`src/rtl/uart_rx.sv`:
```
// 8N1 UART receiver: 2-flop input synchroniser, mid-bit sampling FSM, and a
// valid/ack output holding register with framing-error and overrun reporting.
module uart_rx #(
  parameter int BAUD_DIV = 10416,
  parameter int HALF_DIV = BAUD_DIV / 2
) (
  input  logic       clk,
  input  logic       rst,
  input  logic       rx,
  input  logic       rx_ack,
  output logic [7:0] data_out,
  output logic       rx_valid,
  output logic       busy,
  output logic       frame_err,
  output logic       overrun
);

  typedef enum logic [1:0] {IDLE, START, DATA, STOP} state_t;

  localparam logic [15:0] BAUD_END = 16'(BAUD_DIV);
  localparam logic [15:0] HALF_END = 16'(HALF_DIV);

  logic        rx_m;
  logic        rx_s;
  state_t      state;
  state_t      state_next;
  logic [15:0] cnt;
  logic [15:0] cnt_next;
  logic [2:0]  bit_idx;
  logic [2:0]  bit_idx_next;
  logic [7:0]  shift;
  logic [7:0]  shift_next;
  logic        byte_done;
  logic        stop_bad;

  // Two-flop synchroniser; resets to the idle (high) line level.
  always_ff @(posedge clk or posedge rst) begin
    if (rst) begin
      rx_m <= 1'b1;
      rx_s <= 1'b1;
    end else begin
      rx_m <= rx;
      rx_s <= rx_m;
    end
  end

  // FSM state, baud counter, bit index and shift register.
  always_ff @(posedge clk or posedge rst) begin
    if (rst) begin
      state   <= IDLE;
      cnt     <= '0;
      bit_idx <= '0;
      shift   <= '0;
    end else begin
      state   <= state_next;
      cnt     <= cnt_next;
      bit_idx <= bit_idx_next;
      shift   <= shift_next;
    end
  end

  // Next-state logic; the start bit is confirmed at its midpoint so every
  // later sample lands mid-bit after a whole bit period.
  always_comb begin
    state_next   = state;
    cnt_next     = cnt;
    bit_idx_next = bit_idx;
    shift_next   = shift;
    byte_done    = 1'b0;
    stop_bad     = 1'b0;
    case (state)
      IDLE: begin
        if (!rx_s) begin
          state_next = START;
          cnt_next   = '0;
        end
      end
      START: begin
        if (cnt == HALF_END) begin
          cnt_next = '0;
          if (!rx_s) begin
            state_next   = DATA;
            bit_idx_next = '0;
          end else begin
            state_next = IDLE;
          end
        end else begin
          cnt_next = cnt + 16'd1;
        end
      end
      DATA: begin
        if (cnt == BAUD_END) begin
          cnt_next     = '0;
          shift_next   = {rx_s, shift[7:1]};
          bit_idx_next = bit_idx + 3'd1;
          if (bit_idx == 3'd7) state_next = STOP;
        end else begin
          cnt_next = cnt + 16'd1;
        end
      end
      STOP: begin
        if (cnt == BAUD_END) begin
          cnt_next   = '0;
          state_next = IDLE;
          if (rx_s) byte_done = 1'b1;
          else      stop_bad  = 1'b1;
        end else begin
          cnt_next = cnt + 16'd1;
        end
      end
      default: state_next = IDLE;
    endcase
  end

  // Host-side holding register: a completing byte wins over a same-cycle ack,
  // a byte arriving while one is still held is dropped and flagged.
  always_ff @(posedge clk or posedge rst) begin
    if (rst) begin
      data_out  <= '0;
      rx_valid  <= 1'b0;
      frame_err <= 1'b0;
      overrun   <= 1'b0;
    end else begin
      frame_err <= stop_bad;
      if (byte_done && (!rx_valid || rx_ack)) begin
        data_out <= shift;
        rx_valid <= 1'b1;
      end else if (byte_done) begin
        overrun <= 1'b1;
      end else if (rx_ack) begin
        rx_valid <= 1'b0;
      end
    end
  end

  assign busy = (state != IDLE);

endmodule

```
`config.mk`:
```
export PLATFORM = asap7
export DESIGN_NAME = uart_rx
export DESIGN_NICKNAME = d
export VERILOG_FILES = /design/src/rtl/uart_rx.sv
export SDC_FILE = /design/constraint.sdc
export NUM_CORES = 1
export LEC_CHECK = 0
export BUFFER_PORTS_ARGS = -buffer_cell BUFx2_ASAP7_75t_R
export CAP_MARGIN = 20
export CORE_MARGIN = 2.5
export CORE_UTILIZATION = 30
export CORNER = TC
export CTS_BUF_LIST = BUFx2_ASAP7_75t_R BUFx4_ASAP7_75t_R BUFx8_ASAP7_75t_R
export CTS_CLUSTER_SIZE = 10
export DETAILED_ROUTE_END_ITERATION = 10
export PLACE_DENSITY = 0.57
export SYNTH_ARGS = -nofsm -noshare
export SYNTH_HDL_FRONTEND = slang
export SYNTH_SLANG_ARGS = --single-unit
```
`constraint.sdc`:
```
# times in ps, capacitances in fF
create_clock -name clk -period 370 [get_ports clk]
set_clock_uncertainty 10 [all_clocks]
set_input_delay 74 -clock clk [delete_from_list [all_inputs] [get_ports clk]]
set_output_delay 74 -clock clk [all_outputs]
set_load 0.5 [all_outputs]
```
`asap7_excerpts/config.mk`:
```
# From asap7/config.mk (excerpt)
# A value set with ?= is a default, which the design's own settings replace.
export DONT_USE_CELLS          = *x1p*_ASAP7* *xp*_ASAP7*
export DONT_USE_CELLS          += SDF* ICG*
export IO_PLACER_H             ?= M4
export IO_PLACER_V             ?= M5
export PLACE_DENSITY ?= 0.60
export MIN_ROUTING_LAYER       ?= M2
export MIN_CLK_ROUTING_LAYER   ?= M4
export MAX_ROUTING_LAYER       ?= M7
```
`asap7_excerpts/tech.lef`:
```
# From asap7/lef/asap7_tech_1x_201209.lef (excerpt)
LAYER M1
  TYPE ROUTING ;
  DIRECTION VERTICAL ;
  PITCH 0.036 ;
  WIDTH 0.018 ;
END M1
LAYER M2
  TYPE ROUTING ;
  DIRECTION HORIZONTAL ;
  WIDTH 0.018 ;
  PITCH 0.045 0.036 ;
END M2
LAYER M3
  TYPE ROUTING ;
  DIRECTION VERTICAL ;
  PITCH 0.036 ;
  WIDTH 0.018 ;
END M3
LAYER M4
  TYPE ROUTING ;
  DIRECTION HORIZONTAL ;
  PITCH 0.048 ;
  WIDTH 0.024 ;
END M4
LAYER M5
  TYPE ROUTING ;
  DIRECTION VERTICAL ;
  PITCH 0.048 ;
  WIDTH 0.024 ;
END M5
LAYER M6
  TYPE ROUTING ;
  DIRECTION HORIZONTAL ;
  PITCH 0.064 ;
  WIDTH 0.032 ;
END M6
LAYER M7
  TYPE ROUTING ;
  DIRECTION VERTICAL ;
  PITCH 0.064 ;
  WIDTH 0.032 ;
  TYPE ROUTING ;
  DIRECTION VERTICAL ;
END M7
# From asap7/lef/asap7sc7p5t_28_R_1x_220121a.lef (excerpt)
SITE asap7sc7p5t
  CLASS CORE ;
  SIZE 0.054 BY 0.270 ;
END asap7sc7p5t
```
`asap7_excerpts/setRC.tcl`:
```
# From asap7/setRC.tcl (excerpt)
# Resistance in kohm and capacitance in fF, per um of wire. Final timing uses extracted values instead.
set_layer_rc -layer M2 -resistance 4.62311E-02 -capacitance 1.84542E-01
set_layer_rc -layer M3 -resistance 3.63251E-02 -capacitance 1.53955E-01
set_layer_rc -layer M4 -resistance 2.03083E-02 -capacitance 1.89434E-01
set_layer_rc -layer M5 -resistance 1.93005E-02 -capacitance 1.71593E-01
set_layer_rc -layer M6 -resistance 1.18619E-02 -capacitance 1.76146E-01
set_layer_rc -layer M7 -resistance 1.25311E-02 -capacitance 1.47030E-01
set_wire_rc -signal -resistance 3.23151E-02 -capacitance 1.73323E-01
set_wire_rc -clock -resistance 5.13971E-02 -capacitance 1.44549E-01
```
`asap7_excerpts/cells.lib`:
```
/* Parts of the Liberty data used for synthesis and timing (excerpt, values as in the source).
   Cells: for some kinds of gate, the type with the most total area after synthesis of run 1. It
   also covers part of the worst setup path after synthesis of run 1. Some of that path's arcs have
   their delay table, with only the index points near the path's slews and loads. Of an arc's
   conditions, only those that set its delay on the path are kept. All files have the units and
   conditions of the first. Other cells, attributes and tables are omitted. */
/* asap7/lib/NLDM/asap7sc7p5t_INVBUF_RVT_TT_nldm_220122.lib.gz */
library (asap7sc7p5t_INVBUF_RVT_TT_nldm_211120) {
  delay_model : table_lookup;
  capacitive_load_unit (1,ff);
  leakage_power_unit : "1pW";
  time_unit : "1ps";
  voltage_unit : "1V";
  nom_temperature : 25;
  nom_voltage : 0.7;
  operating_conditions (PVT_0P7V_25C) {
    process : 1;
    temperature : 25;
    voltage : 0.7;
  }
  cell (INVx1_ASAP7_75t_R) {
    area : 0.04374;
    leakage_power () {
      value : 51.1588;
    }
    pin (Y) {
      direction : output;
      function : "!A";
    }
    pin (A) {
      direction : input;
      capacitance : 0.619928;
    }
  }
}
/* asap7/lib/NLDM/asap7sc7p5t_OA_RVT_TT_nldm_211120.lib.gz */
library (asap7sc7p5t_OA_RVT_TT_nldm_211120) {
  cell (OA21x2_ASAP7_75t_R) {
    area : 0.10206;
    leakage_power () {
      value : 177.822;
    }
    pin (Y) {
      direction : output;
      function : "(A1 * B) + (A2 * B)";
    }
    pin (A1) {
      direction : input;
      capacitance : 0.554684;
    }
    pin (A2) {
      direction : input;
      capacitance : 0.584891;
    }
    pin (B) {
      direction : input;
      capacitance : 0.572654;
    }
  }
}
/* asap7/lib/NLDM/asap7sc7p5t_SEQ_RVT_TT_nldm_220123.lib */
library (asap7sc7p5t_SEQ_RVT_TT_nldm_220123) {
  lu_table_template (delay_template_7x7) {
    variable_1 : input_net_transition;
    variable_2 : total_output_net_capacitance;
  }
  cell (DFFASRHQNx1_ASAP7_75t_R) {
    area : 0.37908;
    leakage_power () {
      value : 288.555;
    }
    pin (QN) {
      direction : output;
      function : "IQN";
      timing () {
        related_pin : "CLK";
        timing_sense : non_unate;
        timing_type : rising_edge;
        cell_fall (delay_template_7x7) {
          index_1 ("5, 10, 20");
          index_2 ("1.44, 2.88, 5.76");
          values ( \
            "58.133, 67.2161, 80.6453", \
            "59.8579, 68.9454, 82.3745", \
            "63.2169, 72.3062, 85.7377" \
          );
        }
      }
    }
    pin (CLK) {
      direction : input;
      capacitance : 0.462899;
    }
    pin (D) {
      direction : input;
      capacitance : 0.561679;
    }
    pin (RESETN) {
      direction : input;
      capacitance : 0.73979;
    }
    pin (SETN) {
      direction : input;
      capacitance : 1.07945;
    }
    ff (IQN,IQNN) {
      clear : "!SETN";
      clocked_on : "CLK";
      next_state : "!D";
      preset : "!RESETN";
    }
  }
}
/* asap7/lib/NLDM/asap7sc7p5t_SIMPLE_RVT_TT_nldm_211120.lib.gz */
library (asap7sc7p5t_SIMPLE_RVT_TT_nldm_211120) {
  lu_table_template (delay_template_7x7_x1) {
    variable_1 : input_net_transition;
    variable_2 : total_output_net_capacitance;
  }
  cell (AND2x2_ASAP7_75t_R) {
    area : 0.08748;
    leakage_power () {
      value : 149.786;
    }
    pin (Y) {
      direction : output;
      function : "(A * B)";
      timing () {
        related_pin : "B";
        timing_sense : positive_unate;
        timing_type : combinational;
        cell_rise (delay_template_7x7_x1) {
          index_1 ("5, 10, 20");
          index_2 ("1.44, 2.88");
          values ( \
            "19.3874, 22.9997", \
            "21.042, 24.6474", \
            "24.0901, 27.6689" \
          );
        }
      }
    }
    pin (A) {
      direction : input;
      capacitance : 0.483326;
    }
    pin (B) {
      direction : input;
      capacitance : 0.526322;
    }
  }
  cell (OR3x1_ASAP7_75t_R) {
    area : 0.08748;
    pin (Y) {
      direction : output;
      function : "(A) + (B) + (C)";
      timing () {
        related_pin : "B";
        timing_sense : positive_unate;
        timing_type : combinational;
        cell_fall (delay_template_7x7_x1) {
          index_1 ("40, 80");
          index_2 ("2.88, 5.76, 11.52");
          values ( \
            "45.0603, 55.3883, 74.5117", \
            "52.2006, 62.8343, 82.1971" \
          );
        }
      }
    }
    pin (A) {
      direction : input;
      capacitance : 0.591509;
    }
    pin (B) {
      direction : input;
      capacitance : 0.553062;
    }
    pin (C) {
      direction : input;
      capacitance : 0.553348;
    }
  }
  cell (OR5x1_ASAP7_75t_R) {
    area : 0.11664;
    pin (Y) {
      direction : output;
      function : "(A) + (B) + (C) + (D) + (E)";
      timing () {
        related_pin : "E";
        timing_sense : positive_unate;
        timing_type : combinational;
        cell_fall (delay_template_7x7_x1) {
          index_1 ("10, 20");
          index_2 ("1.44, 2.88");
          values ( \
            "51.051, 58.3369", \
            "52.9409, 60.2208" \
          );
        }
      }
    }
    pin (A) {
      direction : input;
      capacitance : 0.516661;
    }
    pin (B) {
      direction : input;
      capacitance : 0.469667;
    }
    pin (C) {
      direction : input;
      capacitance : 0.468006;
    }
    pin (D) {
      direction : input;
      capacitance : 0.468636;
    }
    pin (E) {
      direction : input;
      capacitance : 0.505944;
    }
  }
  cell (XNOR2x2_ASAP7_75t_R) {
    area : 0.16038;
    pin (Y) {
      direction : output;
      function : "(A * B) + (!A * !B)";
      timing () {
        related_pin : "B";
        timing_sense : negative_unate;
        timing_type : combinational;
        when : "!A";
        cell_rise (delay_template_7x7_x1) {
          index_1 ("10, 20, 40");
          index_2 ("1.44, 2.88, 5.76");
          values ( \
            "29.7374, 33.0178, 39.0257", \
            "32.7222, 36.0274, 42.0367", \
            "37.669, 40.9712, 46.978" \
          );
        }
      }
    }
    pin (A) {
      direction : input;
      capacitance : 0.972655;
    }
    pin (B) {
      direction : input;
      capacitance : 0.940348;
    }
  }
}
```
# Use of the excerpt's cells after synthesis of run 1
# synth_cells_by_type
cell	n	total_area_um2
DFFASRHQNx1	42	15.921
OA21x2	17	1.735
INVx1	35	1.531
AND2x2	16	1.400
OR5x1	7	0.816
XNOR2x2	5	0.802
OR3x1	6	0.525
other types (22)	85	9.287
all cells	213	32.018

# Worst setup path after synthesis of run 1, arc by arc
# No wires, ideal clock.
# synth_launch
path_type	register -> register
launch_clk_at_ps	0.0
# synth_arcs
cell	pins	edges	in_slew_ps	output_load_fF	cell_delay_ps
DFFASRHQNx1	CLK to QN	rise to fall	0.0	3.41	68.0
OR3x1	B to Y	fall to fall	41.5	4.16	49.9
OR4x1	D to Y	fall to fall	34.6	1.06	44.0
OR5x1	E to Y	fall to fall	17.0	2.33	56.9
XNOR2x2	B to Y	fall to rise	28.0	0.53	32.6
AND2x2	B to Y	rise to rise	8.9	0.56	18.5
# synth_path_end
t_arrival_ps	269.8
t_required_ps	341.2
slack_ps	71.4

==> impl_metrics.yaml, run 1 <==
synthesis:
  syn_area_per_cell_sq_um: 0.150
  synth-warning-count: 1
  synth_cell_type_count: 29
  yosysTopAreaCellShare: 0.497
  synth.cell_area_sq_um: 32.0
  synth-seq-cells: 42
  synth.yosys.seq_area_share: 0.497
  yosys-top-cells-area: "DFFASRHQNx1 (50%), OA21x2 (5.4%), INVx1 (4.8%)"
  synth_top_cell_by_area: "DFFASRHQNx1"
  syn_inst: 213
sta:
  finalMaxSlewViolations: 0
  fin_crit_sh: 0.877
  setup_viol: 0
  fin_crit_ps: 324
  fmax_mhz: 3080
  hold_viol: 0
  tns_ps: 0
  worst_pin_slew_ps: 121
  fin_ws_ps: 45.7
  rsz0062_at_grt: "false"
  maxSlewHeadroom: 0.621
drt:
  m2Wirelength_um: 241
  drc: 0
  dr.max_layer_used: "M5"
  firstDrtPassIters: 4
  viasPerCell: 5.92
  m3WireLength_um: 280
  postRouteAntennaNets: 0
  vias: 2059
  routed_wirelength_um: 573
  drtIter0Drc: 51
  wl_m4_um: 33
  drt-wirelength-per-cell_um: 1.65
place:
  place.gp.congestion: 0.506
  place_hpwl_um: 422
  port_buffers: 15
  postPlaceCellArea_sq_um: 36.4
  place_ws_ps: 54.4
power_and_ir_drop:
  total_power_mw: 0.155
  ir_worst_vdd_mv: 1.48
  p_leak_nw: 28.1
  power-per-cell-area_nw_per_um2: 4180
clocking:
  clkTransAtPathRegs_ps: 41
  cts_tree: "built"
  cts_max_path_buffers: 2
  insertion_delay_ps: 57
  cts-root-buf: "BUFx2"
  cts_buffers: 5
  htreeDepth: 2
  cts_sinks: 42
cells_and_area:
  fin_area_sq_um: 37.1
  layout-drive-gt1-share: 0.281
  area_delta_synth_final_pct: 16.0
  final_util: 0.362
  antenna_cells: 0
  final_cell_mix: "DFFASRHQNx1 (42), TIEHIx1 (42), INVx1 (35)"
  final_nets: 277
grt:
  grt_pass1_wl_um: 944
  grt_pass1_vias: 1841
  grt_overflow_total: 0
  grt_max_degree: 37
  grt_usage: 0.0312
critical_path:
  crit_required_ps: 401
  critical_path_class: "flop to flop"
  worstPathCellList: "NAND2x1, OR5x1, OR4x2, NOR3x1, OA21x2"
  path_max_fanout: 12
  critPathMaxStageDelay_ps: 80
  crit_family: "simple AND/OR/NAND/NOR gates"
  cp.arrival_ps: 356
  crit_buf_inv: 0
  crit_path_end_kind: "flop"
  slowest_stage: "DFFASRHQNx1"
  start_kind: "flop"
floorplan:
  die_w_um: 15.3
  die_h_um: 15.3
  core_sq_um: 102
  die_area_sq_um: 235
  io_pins: 16
  std_cell_rows: 37
  initial_core_util: 0.312
worst_hold_path:
  hp-class: "input pin to asynchronous set/reset pin"
job:
  cap_violations: 0
run_status:
  status: "complete, no violations"
## registers in the layout (all words and copies together), names as in the netlist
name and cells:
rx_s 1, rx_valid 1, bit_idx 3, shift 8
cnt 16, rx_m 1, state 2, frame_err 1
overrun 1, data_out 8
## worst register-to-register path: stages (launching register included)
cell and delay (ps):
DFFASRHQNx1 80, NAND2x1 16, OR5x1 55, OR4x2 68, NOR3x1 47, OA21x2 34
## per-stage QoR
| step | std cells | hold slack, ps |
|---|---|---|
| 4_1_cts | 348 | 8.63 |
| 3_3_place_gp | 339 | 36.9 |
| 5_1_grt | 348 | 6.66 |
| 6_report | 348 | 10.2 |
| 2_1_floorplan | 254 | 36.6 |
| 3_5_place_dp | 339 | 37.8 |
## power breakdown
group / internal [mW] / total [mW] / switching [mW]
sequential: 0.0772 / 0.0776 / 0.000358
combinational: 0.00108 / 0.00785 / 0.00675
clock: 0.0248 / 0.0697 / 0.0449
total: 0.103 / 0.155 / 0.0520
## worst paths after layout
kind	from	endpoint	slack, ps	depth (start not counted)
hold reg to reg	rx_m	rx_s	35	1
setup / recovery	cnt[10]	data_out[0]	46	5
hold / removal	rst	shift[7]	10	2
max in group asynchronous	rst	cnt[7]	237	3
min in group clk	rx	rx_m	17	2
setup reg to reg	cnt[10]	data_out[0]	46	5
## synth_stat cells, drive strengths merged
library cell	number
DFFASRHQN	42
INV	35
OA21	17
AND2	16
AND3	13
OR4	13
NAND2	11
BUF	9
OAI21	8
OR5	7
AND4	6
AO21	6
OR3	6
XNOR2	5
XOR2	5
NOR2	3
AND5	2
OA31	2
AO22	1
AOI21	1
NOR3	1
OA221	1
OAI22	1
OR2	1
TIEHI	1
## metal layers
| layer | global-route usage | vias up |
|---|---|---|
| M2 | 0.0707 | 1175 |
| M1 | - | 799 |
| M6 | 0 | 0 |
| M3 | 0.0595 | 66 |
| M4 | 0.0104 | 19 |
| M7 | 0 | - |
| M5 | 0.0116 | 0 |
## cells by family after synthesis
logic type / Yosys count / synth area share
and+or+nand+nor: 79 / 0.235
AOI/OAI and AO/OA: 37 / 0.133
other: 1 / 0.00137
DFF: 42 / 0.497
xor gates and xnor gates: 10 / 0.0501
buffers and inverters: 44 / 0.0829
## final cells by class
class | instances | area (sq um)
Clock buffer | 6 | 0.539
Tie cell | 42 | 1.84
Multi-Input combinational cell | 126 | 13.4
Inverter | 35 | 1.53
Timing Repair Buffer | 21 | 1.60
Sequential cell | 42 | 15.9
Tap cell | 74 | 2.16
Fill cell | 507 | 65.4
Clock inverter | 2 | 0.146
## timing repair
item                                   CTS  global route
hold buffers                             1             0
setup buffers                            0             0
endpoints found under the hold margin    1             0
resized for setup                        0             0
No activity file was read; power rests on OpenSTA's default activity.
==> inputs of run 2 (changes only) <==
--- a/config.mk
+++ b/config.mk
@@ -13,7 +13,9 @@
 export CTS_BUF_LIST = BUFx2_ASAP7_75t_R BUFx4_ASAP7_75t_R BUFx8_ASAP7_75t_R
 export CTS_CLUSTER_SIZE = 10
 export DETAILED_ROUTE_END_ITERATION = 10
+export GPL_ROUTABILITY_DRIVEN = 0
 export PLACE_DENSITY = 0.57
+export REMOVE_ABC_BUFFERS = 1
 export SYNTH_ARGS = -nofsm -noshare
 export SYNTH_HDL_FRONTEND = slang
 export SYNTH_SLANG_ARGS = --single-unit
==> run 2 against run 1 <==
Compared with the run above: global-route usage is 0.24 points lower; sequential share of layout area is 0.17 points lower; register-to-register slack better by 2 ps; final area is 0.39% higher; sequential power hardly changed; non-clock buffer count is 2 higher; worst setup slack better by 2.4 ps; combinational power is 7.6% higher; total power is 3.6% lower; maximum frequency is 0.73% higher; count of clock-buffer cells in the layout stayed put.
==> impl_metrics.yaml, run 2 (synthesized netlist as in run 1, its figures left out) <==
sta:
  fmax_mhz: 3110
  maxSlewHeadroom: 0.629
  tns_ps: 0
  finalMaxSlewViolations: 0
  rsz0062_at_grt: "false"
  setup_viol: 0
  fin_crit_sh: 0.870
  worst_pin_slew_ps: 119
  hold_viol: 0
  fin_crit_ps: 322
floorplan:
  std_cell_rows: 37
  io_pins: 16
  core_sq_um: 102
  initial_core_util: 0.312
  die_h_um: 15.3
  die_area_sq_um: 235
  die_w_um: 15.3
cells_and_area:
  seqCellArea_sq_um: 15.9
  antenna_cells: 0
  area_delta_synth_final_pct: 16.4
  final_cell_mix: "DFFASRHQNx1 (42), TIEHIx1 (42), INVx1 (35)"
  largest-register: "cnt"
  largestRegisters: "cnt: 16 flops, data_out: 8 flops, shift: 8 flops"
  largest_reg_flops: 16
  final_nets: 279
  nFillCells: 476
  layout-drive-gt1-share: 0.286
  final_util: 0.364
  multi_input_area_sq_um: 13.4
drt:
  routed_wirelength_um: 536
  drc: 0
  drtIter0Drc: 50
  m3WireLength_um: 252
  vias: 2036
  viasPerCell: 5.82
  firstDrtPassIters: 3
  wl_m4_um: 31
  m2Wirelength_um: 239
  drt-wirelength-per-cell_um: 1.53
  postRouteAntennaNets: 0
clocking:
  cts_sinks: 42
  cts_tree: "built"
  cts_hold_buf: 0
  cts_buffers: 5
  ctsResizeCount: 0
  cts-root-buf: "BUFx2"
  htreeDepth: 2
  cts_max_path_buffers: 2
  post-cts-setup-buffers: 0
  clkTransAtPathRegs_ps: 39
  insertion_delay_ps: 56
worst_hold_path:
  hp-class: "input pin to flop"
critical_path:
  start_kind: "flop"
  r2r_slack_ps: 48
  critical_path_class: "flop to flop"
  cp.arrival_ps: 349
  crit_required_ps: 397
  path_max_fanout: 8
  crit_path_end_kind: "flop"
run_status:
  status: "complete, no violations"
grt:
  grt_overflow_total: 0
  grt_pass1_wl_um: 888
  grt_pass1_vias: 1881
  grt_usage: 0.0288
  grt_max_degree: 43
power_and_ir_drop:
  ir_worst_vdd_mv: 1.46
  p_leak_nw: 28.4
  total_power_mw: 0.149
  power-per-cell-area_nw_per_um2: 4010
place:
  place_hpwl_um: 398
  port_buffers: 15
job:
  cap_violations: 0
[run 2: changes by cell type in the layout (fill, tap and decap cells not counted), sizes merged]
cell / change
BUF: +2
[run 2: final cells by class]
class,count,share of cell area
Tie cell,42,0.0493
Sequential cell,42,0.427
Inverter,35,0.0411
Clock inverter,2,0.00430
Tap cell,74,0.0579
Multi-Input combinational cell,126,0.359
Timing Repair Buffer,23,0.0493
Clock buffer,6,0.0117
[run 2: report_power, final]
part	total, mW	internal (mW)	leakage [nW]	switching (mW)
Combinational	0.00845	0.00147	21.6	0.00696
Clock	0.0637	0.0189	0.588	0.0448
Sequential	0.0774	0.0772	6.24	0.000135
[run 2: through the flow]
step	setup WS (ps)	instance area, sq um	hold WS, ps	std cells
detailed placement	59.8	36.6	37.4	341
floorplan	36.6	32.7	36.6	245
finish	48.0	37.3	21.6	350
global placement	61.8	36.6	36.7	341
global route	40.0	37.3	16.6	350
CTS	49.9	37.2	2.35	349
[run 2: path summary, 6_finish.rpt]
check | from | to | cells after the start
hold / removal | rx | rx_m | 2
setup reg to reg | cnt[4] | cnt[13] | 5
hold reg to reg | rx_m | rx_s | 1
max in group asynchronous | rst | rx_m | 3
min in group asynchronous | rst | data_out[0] | 3
setup / recovery | cnt[4] | cnt[13] | 5
[run 2: critical path, cell delays in order, from the launching register on]
cell         delay [ps]
DFFASRHQNx1          82
OR3x1                54
OR4x1                46
OR5x1                59
XNOR2x2              34
AND2x2               19
[run 2: routing by layer]
metal	track usage	share of wire	vias to the layer above
M5	0.00933	0.022	0
M6	0	0	0
M7	0	0	-
M3	0.0541	0.47	70
M4	0.00968	0.058	10
M1	-	-	803
M2	0.0672	0.45	1153
==> inputs of run 3 (changes only) <==
--- a/config.mk
+++ b/config.mk
@@ -16,6 +16,7 @@
 export GPL_ROUTABILITY_DRIVEN = 0
 export PLACE_DENSITY = 0.57
 export REMOVE_ABC_BUFFERS = 1
+export SETUP_SLACK_MARGIN = 50.0
 export SYNTH_ARGS = -nofsm -noshare
 export SYNTH_HDL_FRONTEND = slang
 export SYNTH_SLANG_ARGS = --single-unit
==> constraint.sdc (replaced) <==
# times in ps, capacitances in fF
create_clock -name clk -period 370 [get_ports clk]
set_clock_uncertainty 10 [all_clocks]
set_input_delay 74 -clock clk [delete_from_list [all_inputs] [get_ports clk]]
set_output_delay 74 -clock clk [all_outputs]
set_load 5 [all_outputs]
==> run 3 against run 2 <==
Compared with the run above: via count is 2.2% higher; sequential cell count stayed put; cell count is 1.7% higher; combinational power hardly changed; largest power group unchanged; total power is 0.11% higher; clock power hardly changed; sequential power hardly changed.
==> impl_metrics.yaml, run 3 (synthesized netlist as in run 1, its figures left out) <==
clocking:
  insertion_delay_ps: 55
  cts_max_path_buffers: 2
  cts_sinks: 42
  ctsResizeCount: 0
  cts-root-buf: "BUFx2"
  cts_tree: "built"
  htreeDepth: 2
  cts_buffers: 5
  clkTransAtPathRegs_ps: 39
critical_path:
  slowest_stage: "DFFASRHQNx1"
  critPathMaxStageDelay_ps: 76
  worstPathCellList: "OR3x1, OR4x1, OR5x1, XNOR2x2, AND2x2"
  start_kind: "flop"
  cp.arrival_ps: 341
  critical_path_class: "flop to flop"
  crit_family: "simple AND/OR/NAND/NOR gates"
  crit_path_end_kind: "flop"
  path_max_fanout: 8
  crit_required_ps: 398
  crit_buf_inv: 0
floorplan:
  std_cell_rows: 37
  core_sq_um: 102
  initial_core_util: 0.312
  io_pins: 16
  die_area_sq_um: 235
  die_h_um: 15.3
  die_w_um: 15.3
place:
  dp.cells: 341
  place_hpwl_um: 398
  port_buffers: 15
  postPlaceCellArea_sq_um: 36.6
drt:
  firstDrtPassIters: 3
  drt-wirelength-per-cell_um: 1.53
  drc: 0
  postRouteAntennaNets: 0
  routed_wirelength_um: 545
  vias: 2080
  viasPerCell: 5.84
  drtIter0Drc: 43
job:
  cap_violations: 0
sta:
  tns_ps: 0
  maxSlewHeadroom: 0.762
  fin_crit_sh: 0.846
  hold_viol: 0
  fin_crit_ps: 313
  worst_pin_slew_ps: 76.1
  setup_viol: 0
  finalMaxSlewViolations: 0
  rsz0062_at_grt: "true"
  fmax_mhz: 3190
power_and_ir_drop:
  power-per-cell-area_nw_per_um2: 3950
  p_leak_nw: 29.8
  total_power_mw: 0.150
  ir_worst_vdd_mv: 1.45
grt:
  grt_overflow_total: 0
  grt_pass1_wl_um: 889
  grt_max_degree: 43
  grt_pass1_vias: 1890
  grt_usage: 0.0288
cells_and_area:
  multi_input_area_sq_um: 13.4
  area_delta_synth_final_pct: 18.3
  fin_area_sq_um: 37.9
  largest-register: "cnt"
  final_cell_mix: "DFFASRHQNx1 (42), TIEHIx1 (42), INVx1 (35)"
  seqCellArea_sq_um: 15.9
  nFillCells: 477
  final_nets: 285
  antenna_cells: 0
  largest_reg_flops: 16
  layout-drive-gt1-share: 0.301
  largestRegisters: "cnt: 16 flops, data_out: 8 flops, shift: 8 flops"
  stdcell_count: 356
run_status:
  status: "complete, no violations"
worst_hold_path:
  hp-class: "input pin to flop"
## run 3: cell types whose count changed in the layout (fill, tap and decap cells not counted)
| cell | before | now |
|---|---|---|
| BUFx3 | 6 | 11 |
| BUFx6f | 1 | 2 |
## run 3: metal layers
metal	up-vias	routed length [um]	share of wire	global-route usage
M7	-	0	0	0
M6	0	0	0	0
M5	0	12	0.022	0.00933
M4	10	33	0.061	0.00968
M3	73	257	0.47	0.0543
M2	1182	241	0.44	0.0672
M1	815	-	-	-
## run 3: report_power, final
part / internal, mW / switching, mW / total, mW
registers: 0.0772 / 0.000135 / 0.0774
clock network: 0.0189 / 0.0449 / 0.0638
logic: 0.00147 / 0.00697 / 0.00846
total: 0.0976 / 0.0520 / 0.150
## run 3: path summary, 6_finish.rpt
path | start | end | slack, ps | depth (start not counted)
setup / recovery | cnt[5] | cnt[13] | 57 | 5
hold / removal | rx | rx_m | 22 | 2
setup reg to reg | cnt[5] | cnt[13] | 57 | 5
hold reg to reg | rx_m | rx_s | 35 | 1
max in group asynchronous | rst | rx_m | 264 | 3
min in group asynchronous | rst | data_out[0] | 29 | 3
## run 3: layout make-up
type | instances | area share
Clock inverter | 2 | 0.00424
Timing Repair Buffer | 29 | 0.0639
Inverter | 35 | 0.0404
Multi-Input combinational cell | 126 | 0.354
Tie cell | 42 | 0.0485
Clock buffer | 6 | 0.0116
Tap cell | 74 | 0.0570
Sequential cell | 42 | 0.420
## run 3: what timing repair did
action | in CTS | in global routing
hold endpoints to repair | 0 | 1
setup buffers | 1 | 5
pin swaps | 0 | 1
hold buffers | 0 | 1
gates cloned | 0 | 0
endpoints found under the setup margin | 1 | 24
## run 3: per-stage QoR
stage	hold WS, ps	util	setup slack (ps)
after global routing	16.6	0.369	46.8
after floorplan	36.6	-	36.6
final	21.5	0.369	56.9
after detailed placement	37.4	0.357	59.8
after global placement	36.7	0.357	61.8
after CTS	2.35	0.364	50.4
